==> src/rtl/maszyna_stanow_pkg.sv <==
// maszyna_stanow_pkg: shared widths and state encoding for the serial transmitter
package maszyna_stanow_pkg;
    localparam int DATA_W = 8;
    localparam int CNT_W  = 5;
    typedef enum logic [1:0] {IDLE = 2'd0, START = 2'd1, DATA = 2'd2, STOP = 2'd3} state_t;
endpackage

==> src/rtl/maszyna_stanow.sv <==
// maszyna_stanow: start/8-data/stop serial transmitter, LSB first, registered txd
module maszyna_stanow #(
    parameter int DATA_W = maszyna_stanow_pkg::DATA_W
) (
    input  logic              clk,
    input  logic              rst,
    input  logic              send,
    input  logic [DATA_W-1:0] data,
    output logic              txd,
    output logic [1:0]        state_test,
    output logic [4:0]        cnt_test
);
    import maszyna_stanow_pkg::*;
    localparam logic [CNT_W-1:0] LAST = CNT_W'(DATA_W - 1);
    state_t            state, state_n;
    logic [CNT_W-1:0]  cnt, cnt_n;
    logic [DATA_W-1:0] sh, sh_n;
    logic              txd_n;
    always_ff @(posedge clk or negedge rst) begin
        if (!rst) begin
            state <= IDLE;
            cnt   <= '0;
            sh    <= '0;
            txd   <= 1'b1;
        end else begin
            state <= state_n;
            cnt   <= cnt_n;
            sh    <= sh_n;
            txd   <= txd_n;
        end
    end
    always_comb begin
        state_n = IDLE;
        case (state)
            IDLE:    state_n = send ? START : IDLE;
            START:   state_n = DATA;
            DATA:    state_n = (cnt == LAST) ? STOP : DATA;
            default: state_n = IDLE;
        endcase
    end
    // txd is registered, so it is computed from the state being entered
    always_comb begin
        cnt_n = (state == DATA && state_n == DATA) ? cnt + 1'b1 : '0;
        sh_n  = (state == IDLE && send) ? data : (state_n == DATA) ? sh >> 1 : sh;
        txd_n = (state_n == START) ? 1'b0 : (state_n == DATA) ? sh[0] : 1'b1;
    end
    assign state_test = state;
    assign cnt_test   = cnt;
endmodule

==> config.mk <==
export PLATFORM = asap7
export DESIGN_NAME = maszyna_stanow
export DESIGN_NICKNAME = d
export VERILOG_FILES = /design/src/rtl/maszyna_stanow_pkg.sv /design/src/rtl/maszyna_stanow.sv
export SDC_FILE = /design/constraint.sdc
export NUM_CORES = 1
export LEC_CHECK = 0
export ABC_AREA = 1
export BUFFER_PORTS_ARGS = -buffer_cell BUFx4_ASAP7_75t_R
export CORE_AREA = 2 2 7.6 7.8
export CORNER = BC
export CTS_BUF_LIST = BUFx16f_ASAP7_75t_R
export DETAILED_ROUTE_END_ITERATION = 8
export DIE_AREA = 0 0 9.6 9.8
export PLACE_DENSITY = 0.83
export SETUP_SLACK_MARGIN = 40.0
export SLEW_MARGIN = 20
export SYNTH_ARGS = -nofsm -noshare
export SYNTH_HDL_FRONTEND = slang
export SYNTH_SLANG_ARGS = --single-unit
==> constraint.sdc <==
# times in ps, capacitances in fF
create_clock -name clk -period 190 [get_ports clk]
set_clock_uncertainty 5 [all_clocks]
set_input_delay 28.5 -clock clk [delete_from_list [all_inputs] [get_ports clk]]
set_output_delay 28.5 -clock clk [all_outputs]
set_load 10 [all_outputs]
# ---- After elaboration in Yosys (flattened, before gate mapping)
# Cells that the tools add are included.
dict set report classes {
  addsub 1
  n_mul 0
  div 0
  n_lt_le_gt_ge 0
  n_eq_ne 5
  n_shift 0
  muxes 8
  bitwise_logic 0
  n_reduce_logical 4
}
# cell n
set op_table {}
lappend op_table {{8-bit two-way mux} 2}
lappend op_table {{2-bit case mux with 3 select lines} 1}
lappend op_table {{5-bit by 1-bit adder with 5-bit output (second input constant)} 1}
lappend op_table {{5-bit by 3-bit == test with 1-bit output (second input constant)} 1}
lappend op_table {{5-bit two-way mux} 1}
lappend op_table {{2-bit by 1-bit == test with 1-bit output (second input constant)} 2}
lappend op_table {{2-bit == test (second input constant)} 2}
lappend op_table {{1-bit two-way mux} 4}
lappend op_table {{1-bit logical AND} 2}
lappend op_table {{2-bit zero test} 1}
lappend op_table {{2-bit nonzero test} 1}
dict set report totals {
  ff_bits 16
  latch_bits 0
  mem_bits_rw 0
  romBits 0
  input_bits 11
  output_inout_bits 8
  memories 0
}

# ---- Depth between registers and ports, before layout
# Gate-level depths: netlist of run 1.
dict set report logic_depth {
  word_depth 6
  mapped_depth 7
  ltp_nobuf 6
}

# ---- Worst setup path after synthesis of run 1
# No wires, ideal clock.
dict set report synth_path {
  path_type {register to register}
  startpoint {reg state[1] (netlist: state_test[1])}
  endpoint {reg sh[2]}
  arrival_time_ps 178.3
  t_required_ps 170.0
  slack_ps -8.3
  stages_incl_launch_ff 7
  path_buffers 0
  period_less_slack_ps 198.3
  cell_sequence {DFFASRHQNx1 > INVx1 > NAND2x1 > NOR2x1 > AOI21x1 > OAI21x1 > NAND2x2}
}
dict set report synth_via {
  elab_chain_cells 4
  word_cells_on_any_way 8
}
# element line
set synth_rtl {}
lappend synth_rtl {{start: declaration} maszyna_stanow.sv:15} ;# state_t state, state_n;
lappend synth_rtl {{start signal: assignment} maszyna_stanow.sv:26} ;# state <= state_n;
lappend synth_rtl {{2-bit == test (tied with other cells)} maszyna_stanow.sv:34} ;# case (state)
lappend synth_rtl {{2-bit case mux with 3 select lines} maszyna_stanow.sv:34}
lappend synth_rtl {{2-bit == test} maszyna_stanow.sv:44} ;# sh_n = (state == IDLE && send) ? data : (state_n == DATA) ? sh >> 1 : sh;
lappend synth_rtl {{2-bit nonzero test (no source line)} -}
lappend synth_rtl {{end signal: assignment} maszyna_stanow.sv:28} ;# sh <= sh_n;
lappend synth_rtl {{end: declaration} maszyna_stanow.sv:17} ;# logic [DATA_W-1:0] sh, sh_n;
# Several ways; a longest one is shown, not always the timed one.
# A chain may end at the register's enable or synchronous reset.

# ---- Worst setup path after layout of run 1
# Ends and elaborated chain as after synthesis.

==> results of run 1 <==
[layer usage]
layer  share of wire (%)  wire [um]  vias to the layer above  track usage [%]
M6                     0          0                        0                0
M1                     -          -                      426                -
M7                     0          0                        -                0
M5                   5.9         19                        0             2.09
M4                   5.9         19                       21             1.15
M3                    57        184                       68             9.03
M2                    30         97                      623             8.00
[synthesized netlist by cell type, drive strengths merged]
cell	number
NAND3	7
NAND2	16
OA21	1
INV	28
XOR2	2
AND2	1
XNOR2	1
AOI21	1
AND3	2
BUF	2
AO21	2
TIEHI	1
OAI21	23
DFFASRHQN	16
NOR2	8
[cell families after synthesis]
kind of cell,after synthesis
AND/OR/NAND/NOR,34
buffers and inverters,30
AO/OA/AOI/OAI,27
flip-flops,16
XOR/XNOR,3
other,1
[sequential cells by signal (all words and copies together) (netlist names)]
signal / flops
state_test: 2
sh: 8
cnt_test: 5
txd: 1
[power by group]
group / internal [mW] / leakage (nW) / switching (mW)
Combinational: 0.258 / 9.38 / 0.395
Clock: 0.146 / 1.01 / 0.0547
Sequential: 0.172 / 1.74 / 0.0219
Total: 0.575 / 12.1 / 0.472
[repair_timing]
| item | 4_1_cts | 5_1_grt |
|---|---|---|
| setup endpoints to repair | 13 | 17 |
| hold buffers | 1 | 0 |
| pin swaps | 17 | 8 |
| setup buffers | 11 | 4 |
| hold endpoints to repair | 1 | 0 |
| gates resized for setup | 8 | 8 |
[layout make-up]
class | count | area, um^2
inverter | 28 | 1.41
clock inverter | 1 | 0.0583
sequential | 16 | 6.07
fill | 140 | 7.96
tie | 16 | 0.700
tap | 40 | 1.17
timing repair buffer | 36 | 3.82
clock buffer | 3 | 0.962
multi-input combinational | 64 | 7.60
[cell usage in the layout, fill, tap and decap left out, types with 3 or more instances in the layout]
cell type and instances:
OAI21x1_ASAP7_75t_R 23, INVx1_ASAP7_75t_R 20, DFFASRHQNx1_ASAP7_75t_R 16, TIEHIx1_ASAP7_75t_R 16
BUFx4_ASAP7_75t_R 13, BUFx3_ASAP7_75t_R 12, NAND2x1_ASAP7_75t_R 11, INVx2_ASAP7_75t_R 7
BUFx6f_ASAP7_75t_R 7, NOR2x1_ASAP7_75t_R 6, NAND3x1_ASAP7_75t_R 6, NAND2x2_ASAP7_75t_R 5
BUFx16f_ASAP7_75t_R 3, BUFx4f_ASAP7_75t_R 3
[worst max-delay path by stage]
stage,end,slack (ps),cells after the start
after floorplan,sh[2]$_DFFE_PN0P_,-1,7
after global placement,txd$_DFF_PN1_,12,5
after detailed placement,txd$_DFF_PN1_,8,5
after CTS,sh[2]$_DFFE_PN0P_,33,7
after global routing,sh[2]$_DFFE_PN0P_,25,8
final,sh[2]$_DFFE_PN0P_,29,8
[per-stage QoR]
step	hold slack [ps]	instances
after floorplan	-2.29	126
after global placement	32.5	184
after detailed placement	32.9	184
after CTS	11.4	200
after global routing	11.2	204
final	10.7	204
==> flow_summary.json, run 1 <==
{
  "outcome": "complete, no violations",
  "detailedPlace.worstSlack_ps": 7.67,
  "critical_path.top_delay_family": "buffers and inverters",
  "cp-end-kind": "flop",
  "tritoncts_buffer_count": 3,
  "drt-pass1-iter-count": 4,
  "ir_worst_vdd_mv": 28.3,
  "drive_gt1_share_pct": 37.8,
  "drt-total-wl_um": 321,
  "timing.reg2reg.worst_path_depth": 8,
  "part_of_the_yosys_area_used_for_sequential_elements_pct": 40.4,
  "total_leakage_power_nw": 12.1,
  "nets_final": 176,
  "cp.arrival_ps": 169,
  "via_count_of_the_first_global_routing_pass": 1071,
  "core-area_um2": 29.7,
  "reg2reg_from": "state_test[1]$_DFF_PN0_",
  "yosys.area_share.xor_xnor_pct": 3.20,
  "globalRouteOverflowTotal": 0,
  "totalNegativeSetupSlack_ps": 0,
  "crit_path_max_incr_delay_ps": 42,
  "synth_cell_type_count": 20,
  "die_ar_um2": 94.1,
  "finalInstanceArea_um2": 21.8,
  "critical-path-slowest-cell": "DFFASRHQNx1_ASAP7_75t_R",
  "route.antenna.remaining_nets": 0,
  "fp.dieW_um": 9.60,
  "wire_length_of_the_first_global_routing_pass_um": 503,
  "cts_tree": "done",
  "clk_pin_slew_ps": 7,
  "cap_viol_max_count": 0,
  "fmax_mhz": 6210,
  "maxSlewViolCount": 0,
  "layout-area-overhead-vs-synth_pct": 45.1,
  "critPathRequiredTime_ps": 199,
  "synth-warning-count": 1,
  "tightestPinTransition_ps": 39.2,
  "crit_chain": "BUFx6f, INVx2, NAND2x2, NOR2x1, AOI21x1, BUFx3, OAI21x1, NAND2x2",
  "max-clock-path-buffers": 2,
  "hold_path.class": "in -> async",
  "synth_seq_cells": 16,
  "avgViaCountPerCell": 5.58,
  "cpMostUsedCell": "NAND2x2_ASAP7_75t_R",
  "worstSetupStartpoint": "state_test[1]$_DFF_PN0_",
  "syn_area_um2": 15.0,
  "die_h_um": 9.80,
  "grt_start_max_net_pins": 17,
  "post_synth_and_or_nand_nor_area_fraction_pct": 24.4,
  "powerDensity_mw_per_mm2": 48100,
  "htree_levels": 1,
  "fin_util_pct": 73.2,
  "synth_compound_area_share_pct": 20.5,
  "rows": 20,
  "dpl-instance-area_um2": 18.7,
  "synth_area_per_cell_um2": 0.135,
  "layout_min_cycle_time_ps": 161,
  "clock_sinks": 16,
  "synth.top_cells.by_area": "DFFASRHQNx1_ASAP7_75t_R, OAI21x1_ASAP7_75t_R, NAND2x1_ASAP7_75t_R",
  "timing.critical_path.fanout_max": 4,
  "io-pin-count": 19,
  "detail_route.drc_violations": 0,
  "cts_root_buf": "BUFx16f_ASAP7_75t_R",
  "netlist.top_cell.by_area": "DFFASRHQNx1_ASAP7_75t_R",
  "detail_route.wl_per_cell_um": 1.57,
  "r2r-end": "sh[2]$_DFFE_PN0P_",
  "reg2reg_slack_ps": 29,
  "routed-via-count": 1138,
  "insertion_delay_ps": 28,
  "final-setup-viol-count": 0,
  "place_congestion": 0.478,
  "yosys.area_share.adder_pct": 0,
  "fin_crit_sh_pct": 84.7,
  "drt_iter0_markers": 20,
  "grtUsageTotal_pct": 4.20,
  "postLayoutSetupSlackWorst_ps": 29.1,
  "crit_type": "reg -> reg",
  "dp.final_hpwl_um": 217,
  "numPortBuffers": 18,
  "antennaDiodeCount": 0,
  "report.power.total_mw": 1.05,
  "start_kind": "flop",
  "number_of_buffer_and_inverter_instances_along_the_worst_setup_path": 3,
  "grt_setup_unrepaired": "true",
  "initial_utilization_pct": 50.5,
  "synth.top_cell.area_share_pct": 40.4,
  "syn-instance-count": 111,
  "timing.slew.headroom_pct": 87.7,
  "synth_comb_area_leader": "simple AND/OR/NAND/NOR gates",
  "timing_hold_violations_final": 0
}
Power figures use the tool's default switching activity.
==> run 2: changes to the inputs <==
==> constraint.sdc (replaced) <==
# times in ps, capacitances in fF
create_clock -name clk -period 140 [get_ports clk]
set_clock_uncertainty 5 [all_clocks]
set_input_delay 21 -clock clk [delete_from_list [all_inputs] [get_ports clk]]
set_output_delay 21 -clock clk [all_outputs]
set_load 10 [all_outputs]
==> run 2 against run 1 <==
The run now ends with setup timing unresolved; clock power is 31% higher; sequential share of layout area shrank 2.1 points; critical path depth decreased by 1; critical endpoint is now sh[0]$_DFFE_PN0P_; largest cell class unchanged.
==> flow_summary.json, run 2 (same netlist as run 1, synthesis figures left out) <==
{
  "max-clock-path-buffers": 2,
  "drt-pass1-iter-count": 2,
  "die_h_um": 9.80,
  "area.sequential_um2": 6.07,
  "numPortBuffers": 18,
  "groute.layer.m2.usage_pct": 9.52,
  "regMostFlops": "sh",
  "timing_hold_violations_final": 0,
  "final-setup-viol-count": 21,
  "area_of_combinational_cells_with_multiple_inputs_um2": 7.60,
  "cap_viol_max_count": 0,
  "critPathRequiredTime_ps": 148,
  "timing.reg2reg.worst_path_depth": 7,
  "drt_iter0_markers": 15,
  "detail_route.drc_violations": 0,
  "tightestPinTransition_ps": 39.6,
  "outcome": "complete, but fails checks",
  "crit_chain": "BUFx3, NOR2x2, NAND2x1, OAI21x1, BUFx6f, NAND3x1, NAND2x1",
  "dp.final_hpwl_um": 232,
  "grt_start_max_net_pins": 17,
  "cp.depth": 7,
  "maxSlewViolCount": 0,
  "cp-end-kind": "flop",
  "power.combinational.fraction_pct": 64.7,
  "place.detailed.instances": 200,
  "layout-area-overhead-vs-synth_pct": 57.1,
  "layout_min_cycle_time_ps": 164,
  "most-common-layout-cells": "OAI21x1_ASAP7_75t_R, BUFx3_ASAP7_75t_R, INVx1_ASAP7_75t_R, DFFASRHQNx1_ASAP7_75t_R, TIEHIx1_ASAP7_75t_R",
  "failed_checks": "setup timing",
  "crit_type": "reg -> reg",
  "grt_use_m4_pct": 1.37,
  "htree_levels": 1,
  "crit_path_max_incr_delay_ps": 53,
  "routed-via-count": 1166,
  "cp.arrival_ps": 172,
  "detail_route.wl_per_cell_um": 1.60,
  "cpMostUsedCell": "NAND2x1_ASAP7_75t_R",
  "start_kind": "flop",
  "cts_tree": "done",
  "ir_worst_vdd_mv": 39.2,
  "postLayoutSetupSlackWorst_ps": -24.3,
  "power_switching_uw": 655,
  "globalRouteOverflowTotal": 0,
  "core-area_um2": 29.7,
  "critical_path.top_delay_family": "flip-flops",
  "route.antenna.remaining_nets": 0,
  "grt_setup_unrepaired": "true",
  "io-pin-count": 19,
  "timing.critical_path.fanout_max": 6,
  "critical-path-slowest-cell": "DFFASRHQNx1_ASAP7_75t_R",
  "hold_path.class": "in -> async",
  "clk_pin_slew_ps": 7,
  "drt-total-wl_um": 349,
  "powerDensity_mw_per_mm2": 63900,
  "use_m3_pct": 9.48,
  "cts_root_buf": "BUFx16f_ASAP7_75t_R",
  "initial_utilization_pct": 50.5,
  "power.sequential.fraction_pct": 17.8,
  "largest_register_ffs": 8,
  "die_ar_um2": 94.1,
  "clock_sinks": 16,
  "grtUsageTotal_pct": 4.55,
  "via_count_of_the_first_global_routing_pass": 1203,
  "fp.dieW_um": 9.60,
  "rows": 20,
  "number_of_buffer_and_inverter_instances_along_the_worst_setup_path": 2,
  "antennaDiodeCount": 0,
  "nets_final": 191,
  "grt_max_usage_layer": "M2",
  "fin_hold_ws_ps": 5.53,
  "final_cell_count_no_fill": 218,
  "internal_power_uw": 853,
  "detailedPlace.worstSlack_ps": -23.6,
  "avgViaCountPerCell": 5.35,
  "insertion_delay_ps": 28,
  "p_clk_share_pct": 17.5,
  "fmax_mhz": 6090,
  "fin_crit_sh_pct": 117,
  "drive_gt1_share_pct": 44.9,
  "wire_length_of_the_first_global_routing_pass_um": 569,
  "total_leakage_power_nw": 14.4,
  "sw_frac_of_total_pct": 43.4,
  "fillers": 131,
  "timing.slew.headroom_pct": 87.6,
  "tritoncts_buffer_count": 3,
  "place_congestion": 0.501
}
==> run 2: what timing repair did <==
action,CTS,global route
gates cloned,1,0
setup endpoints to repair,24,24
setup buffers,10,3
pin swaps,5,6
gates resized for setup,22,8
hold buffers,1,0
hold endpoints to repair,16,0
==> run 2: final cells by class <==
cell class / count / share of cell area, %
Multi-Input combinational cell: 64 / 32.2
Sequential cell: 16 / 25.7
Timing Repair Buffer: 50 / 23.4
Inverter: 28 / 6.37
Tap cell: 40 / 4.94
Clock buffer: 3 / 4.08
Tie cell: 16 / 2.97
Timing Repair inverter: 1 / 0.309
==> run 2: routing by layer <==
metal | wire [um] | up-vias | part of all wire (%)
M5 | 14 | 0 | 4.0
M4 | 29 | 17 | 8.3
M1 | - | 455 | -
M3 | 187 | 69 | 54
M7 | 0 | - | 0
M2 | 117 | 625 | 34
M6 | 0 | 0 | 0
==> run 2: path summary, 6_finish.rpt <==
check                                         from                    end  slack [ps]
max                        state_test[1]$_DFF_PN0_      sh[0]$_DFFE_PN0P_         -24
min                                            rst  cnt_test[2]$_DFF_PN0_           6
max reg2reg                state_test[1]$_DFF_PN0_      sh[0]$_DFFE_PN0P_         -24
min reg2reg                      sh[7]$_DFFE_PN0P_      sh[7]$_DFFE_PN0P_          34
max in group asynchronous                      rst          txd$_DFF_PN1_         103
min in group clk                           data[7]      sh[7]$_DFFE_PN0P_           8
==> run 2: through the flow <==
| stage | cell area (um^2) | TNS [ps] | power, mW | utilization (%) |
|---|---|---|---|---|
| final | 23.6 | -284 | 1.51 | 79.3 |
| after global routing | 23.6 | -362 | 1.55 | 79.3 |
| after CTS | 22.9 | -224 | 1.47 | 77.1 |
| after detailed placement | 20.4 | -225 | 1.11 | 68.7 |
| after global placement | 20.4 | -206 | 1.09 | 68.7 |
| after floorplan | 16.0 | -480 | 0.870 | - |
==> run 2: power by group through the flow <==
stage,logic [mW],registers (mW),clock network (mW)
global route,1.01,0.272,0.270
finish,0.976,0.269,0.263
global placement,0.819,0.272,0
floorplan,0.591,0.279,0
detailed placement,0.832,0.274,0
CTS,0.937,0.267,0.265
==> run 3: changes to the inputs <==
--- a/config.mk
+++ b/config.mk
@@ -7,14 +7,15 @@
 export LEC_CHECK = 0
 export ABC_AREA = 1
 export BUFFER_PORTS_ARGS = -buffer_cell BUFx4_ASAP7_75t_R
-export CORE_AREA = 2 2 7.6 7.8
+export CELL_PAD_IN_SITES_DETAIL_PLACEMENT = 1
+export CELL_PAD_IN_SITES_GLOBAL_PLACEMENT = 2
+export CORE_AREA = 2 2 8.9 9.1
 export CORNER = BC
 export CTS_BUF_LIST = BUFx16f_ASAP7_75t_R
 export DETAILED_ROUTE_END_ITERATION = 8
-export DIE_AREA = 0 0 9.6 9.8
+export DIE_AREA = 0 0 10.9 11.1
 export PLACE_DENSITY = 0.83
 export SETUP_SLACK_MARGIN = 40.0
-export SLEW_MARGIN = 20
 export SYNTH_ARGS = -nofsm -noshare
 export SYNTH_HDL_FRONTEND = slang
 export SYNTH_SLANG_ARGS = --single-unit
==> run 3 against run 2 <==
The run still ends with setup timing unresolved; sequential power shrank 3%; critical path depth grew 1; non-clock buffer count grew 10; clock power grew 5%; hold slack lost 2.1 ps; global-route usage shrank 0.59 points; final cell count grew 9.2%; die area grew 29%; critical endpoint is now sh[1]$_DFFE_PN0P_; highest routed layer unchanged.
==> flow_summary.json, run 3 (same netlist as run 1, synthesis figures left out) <==
{
  "crit_chain": "BUFx3, INVx3, NOR2x1, NAND2x1, OAI21x1, BUFx6f, NAND3x1, NAND2x1",
  "antennaDiodeCount": 0,
  "totalNegativeSetupSlack_ps": -318,
  "die_h_um": 11.1,
  "cpMostUsedCell": "NAND2x1_ASAP7_75t_R",
  "routed-via-count": 1184,
  "crit_type": "reg -> reg",
  "postLayoutSetupSlackWorst_ps": -25.0,
  "maxSlewViolCount": 0,
  "htree_levels": 1,
  "cp.arrival_ps": 174,
  "final-setup-viol-count": 22,
  "critPathRequiredTime_ps": 149,
  "die_ar_um2": 121,
  "max-clock-path-buffers": 2,
  "mostFrequentLayoutCell": "BUFx3_ASAP7_75t_R",
  "fp.dieW_um": 10.9,
  "detail_route.wl_per_cell_um": 1.64,
  "timing.critical_path.fanout_max": 4,
  "crit_path_max_incr_delay_ps": 42,
  "layout-area-overhead-vs-synth_pct": 66.3,
  "insertion_delay_ps": 29,
  "power.combinational.fraction_pct": 66.4,
  "drt_iter0_markers": 7,
  "critical-path-slowest-cell": "DFFASRHQNx1_ASAP7_75t_R",
  "place_congestion": 0.495,
  "outcome": "complete, but fails checks",
  "dp.final_hpwl_um": 259,
  "grtUsageTotal_pct": 3.95,
  "p_clk_share_pct": 17.3,
  "grt_start_max_net_pins": 17,
  "layout_min_cycle_time_ps": 165,
  "core-area_um2": 45.9,
  "power_switching_uw": 682,
  "fin_util_pct": 54.4,
  "report.power.total_mw": 1.60,
  "wire_length_of_the_first_global_routing_pass_um": 611,
  "via_count_of_the_first_global_routing_pass": 1245,
  "final_cell_count_no_fill": 238,
  "total_leakage_power_nw": 15.6,
  "finalInstanceArea_um2": 25.0,
  "rows": 25,
  "worstSetupStartpoint": "state_test[0]$_DFF_PN0_",
  "drive_gt1_share_pct": 47.3,
  "detail_route.drc_violations": 0,
  "cts_tree": "done",
  "start_kind": "flop",
  "nets_final": 200,
  "timing_hold_violations_final": 0,
  "route.antenna.remaining_nets": 0,
  "cap_viol_max_count": 0,
  "tritoncts_buffer_count": 3,
  "largest_register_ffs": 8,
  "place.detailed.instances": 208,
  "drt-pass1-iter-count": 2,
  "internal_power_uw": 917,
  "cts_root_buf": "BUFx16f_ASAP7_75t_R",
  "powerDensity_mw_per_mm2": 64000,
  "power.sequential.fraction_pct": 16.3,
  "ir_worst_vdd_mv": 14.7,
  "clock_sinks": 16,
  "most-common-layout-cells": "BUFx3_ASAP7_75t_R, OAI21x1_ASAP7_75t_R, BUFx6f_ASAP7_75t_R, INVx1_ASAP7_75t_R",
  "io-pin-count": 19,
  "number_of_buffer_and_inverter_instances_along_the_worst_setup_path": 3,
  "numPortBuffers": 18,
  "regMostFlops": "sh",
  "dpl-instance-area_um2": 20.5,
  "critical_path.top_delay_family": "buffers and inverters",
  "fin_crit_sh_pct": 118,
  "avgViaCountPerCell": 4.97,
  "reg2reg_from": "state_test[0]$_DFF_PN0_",
  "tightestPinTransition_ps": 34.8,
  "drt-total-wl_um": 391,
  "timing.slew.headroom_pct": 89.1,
  "initial_utilization_pct": 32.7,
  "sw_frac_of_total_pct": 42.7,
  "cp-end-kind": "flop",
  "grt_setup_unrepaired": "true",
  "hold_path.class": "in -> async",
  "globalRouteOverflowTotal": 0,
  "failed_checks": "setup timing",
  "fmax_mhz": 6060,
  "clk_pin_slew_ps": 9
}
## run 3: area by class of cell
type	count	area [um^2]
fill	334	21.0
multi-input combinational	64	7.67
timing repair buffer	60	6.55
sequential	16	6.07
inverter	28	1.52
tap	50	1.46
clock buffer	3	0.962
tie	16	0.700
clock inverter	1	0.0583
## run 3: power by group through the flow
stage | clock network [mW] | logic (mW) | registers (mW)
after floorplan | 0 | 0.591 | 0.279
after global placement | 0 | 0.814 | 0.263
after detailed placement | 0 | 0.825 | 0.265
after CTS | 0.277 | 0.964 | 0.261
after global routing | 0.282 | 1.10 | 0.264
final | 0.277 | 1.06 | 0.261
## run 3: repair_timing
action / 4_1_cts / 5_1_grt
hold endpoints to repair: 16 / 0
hold buffers: 1 / 0
resized for setup: 25 / 8
setup buffers: 13 / 11
setup endpoints to repair: 24 / 24
gates cloned: 1 / 0
pin swaps: 9 / 9
## run 3: worst register-to-register path: stages, from the launching register on
cell and delay, ps:
DFFASRHQNx1_ASAP7_75t_R 42, BUFx3_ASAP7_75t_R 21, INVx3_ASAP7_75t_R 7, NOR2x1_ASAP7_75t_R 11
NAND2x1_ASAP7_75t_R 9, OAI21x1_ASAP7_75t_R 17, BUFx6f_ASAP7_75t_R 20, NAND3x1_ASAP7_75t_R 9
NAND2x1_ASAP7_75t_R 9
## run 3: through the flow
stage	setup WS, ps	hold slack (ps)
after floorplan	-51.2	-9.79
after global placement	-18.5	25.5
after detailed placement	-20.6	25.3
after CTS	-20.4	3.77
after global routing	-29.0	3.58
final	-25.0	3.38
## run 3: path summary, 6_finish.rpt
kind	end	slack, ps	cells after the start
worst max-delay path	sh[1]$_DFFE_PN0P_	-25	8
worst min-delay path	sh[4]$_DFFE_PN0P_	3	2
worst max register to register	sh[1]$_DFFE_PN0P_	-25	8
worst min register to register	sh[7]$_DFFE_PN0P_	34	1
max in group asynchronous	txd$_DFF_PN1_	101	2
min in group clk	sh[7]$_DFFE_PN0P_	6	3
## run 3: metal layers
metal	wire (um)	part of all wire (%)	GRT usage (%)
M2	136	35	7.00
M3	214	55	9.08
M4	14	3.6	0.620
M5	26	6.6	2.32
M6	0	0	0
M7	0	0	0
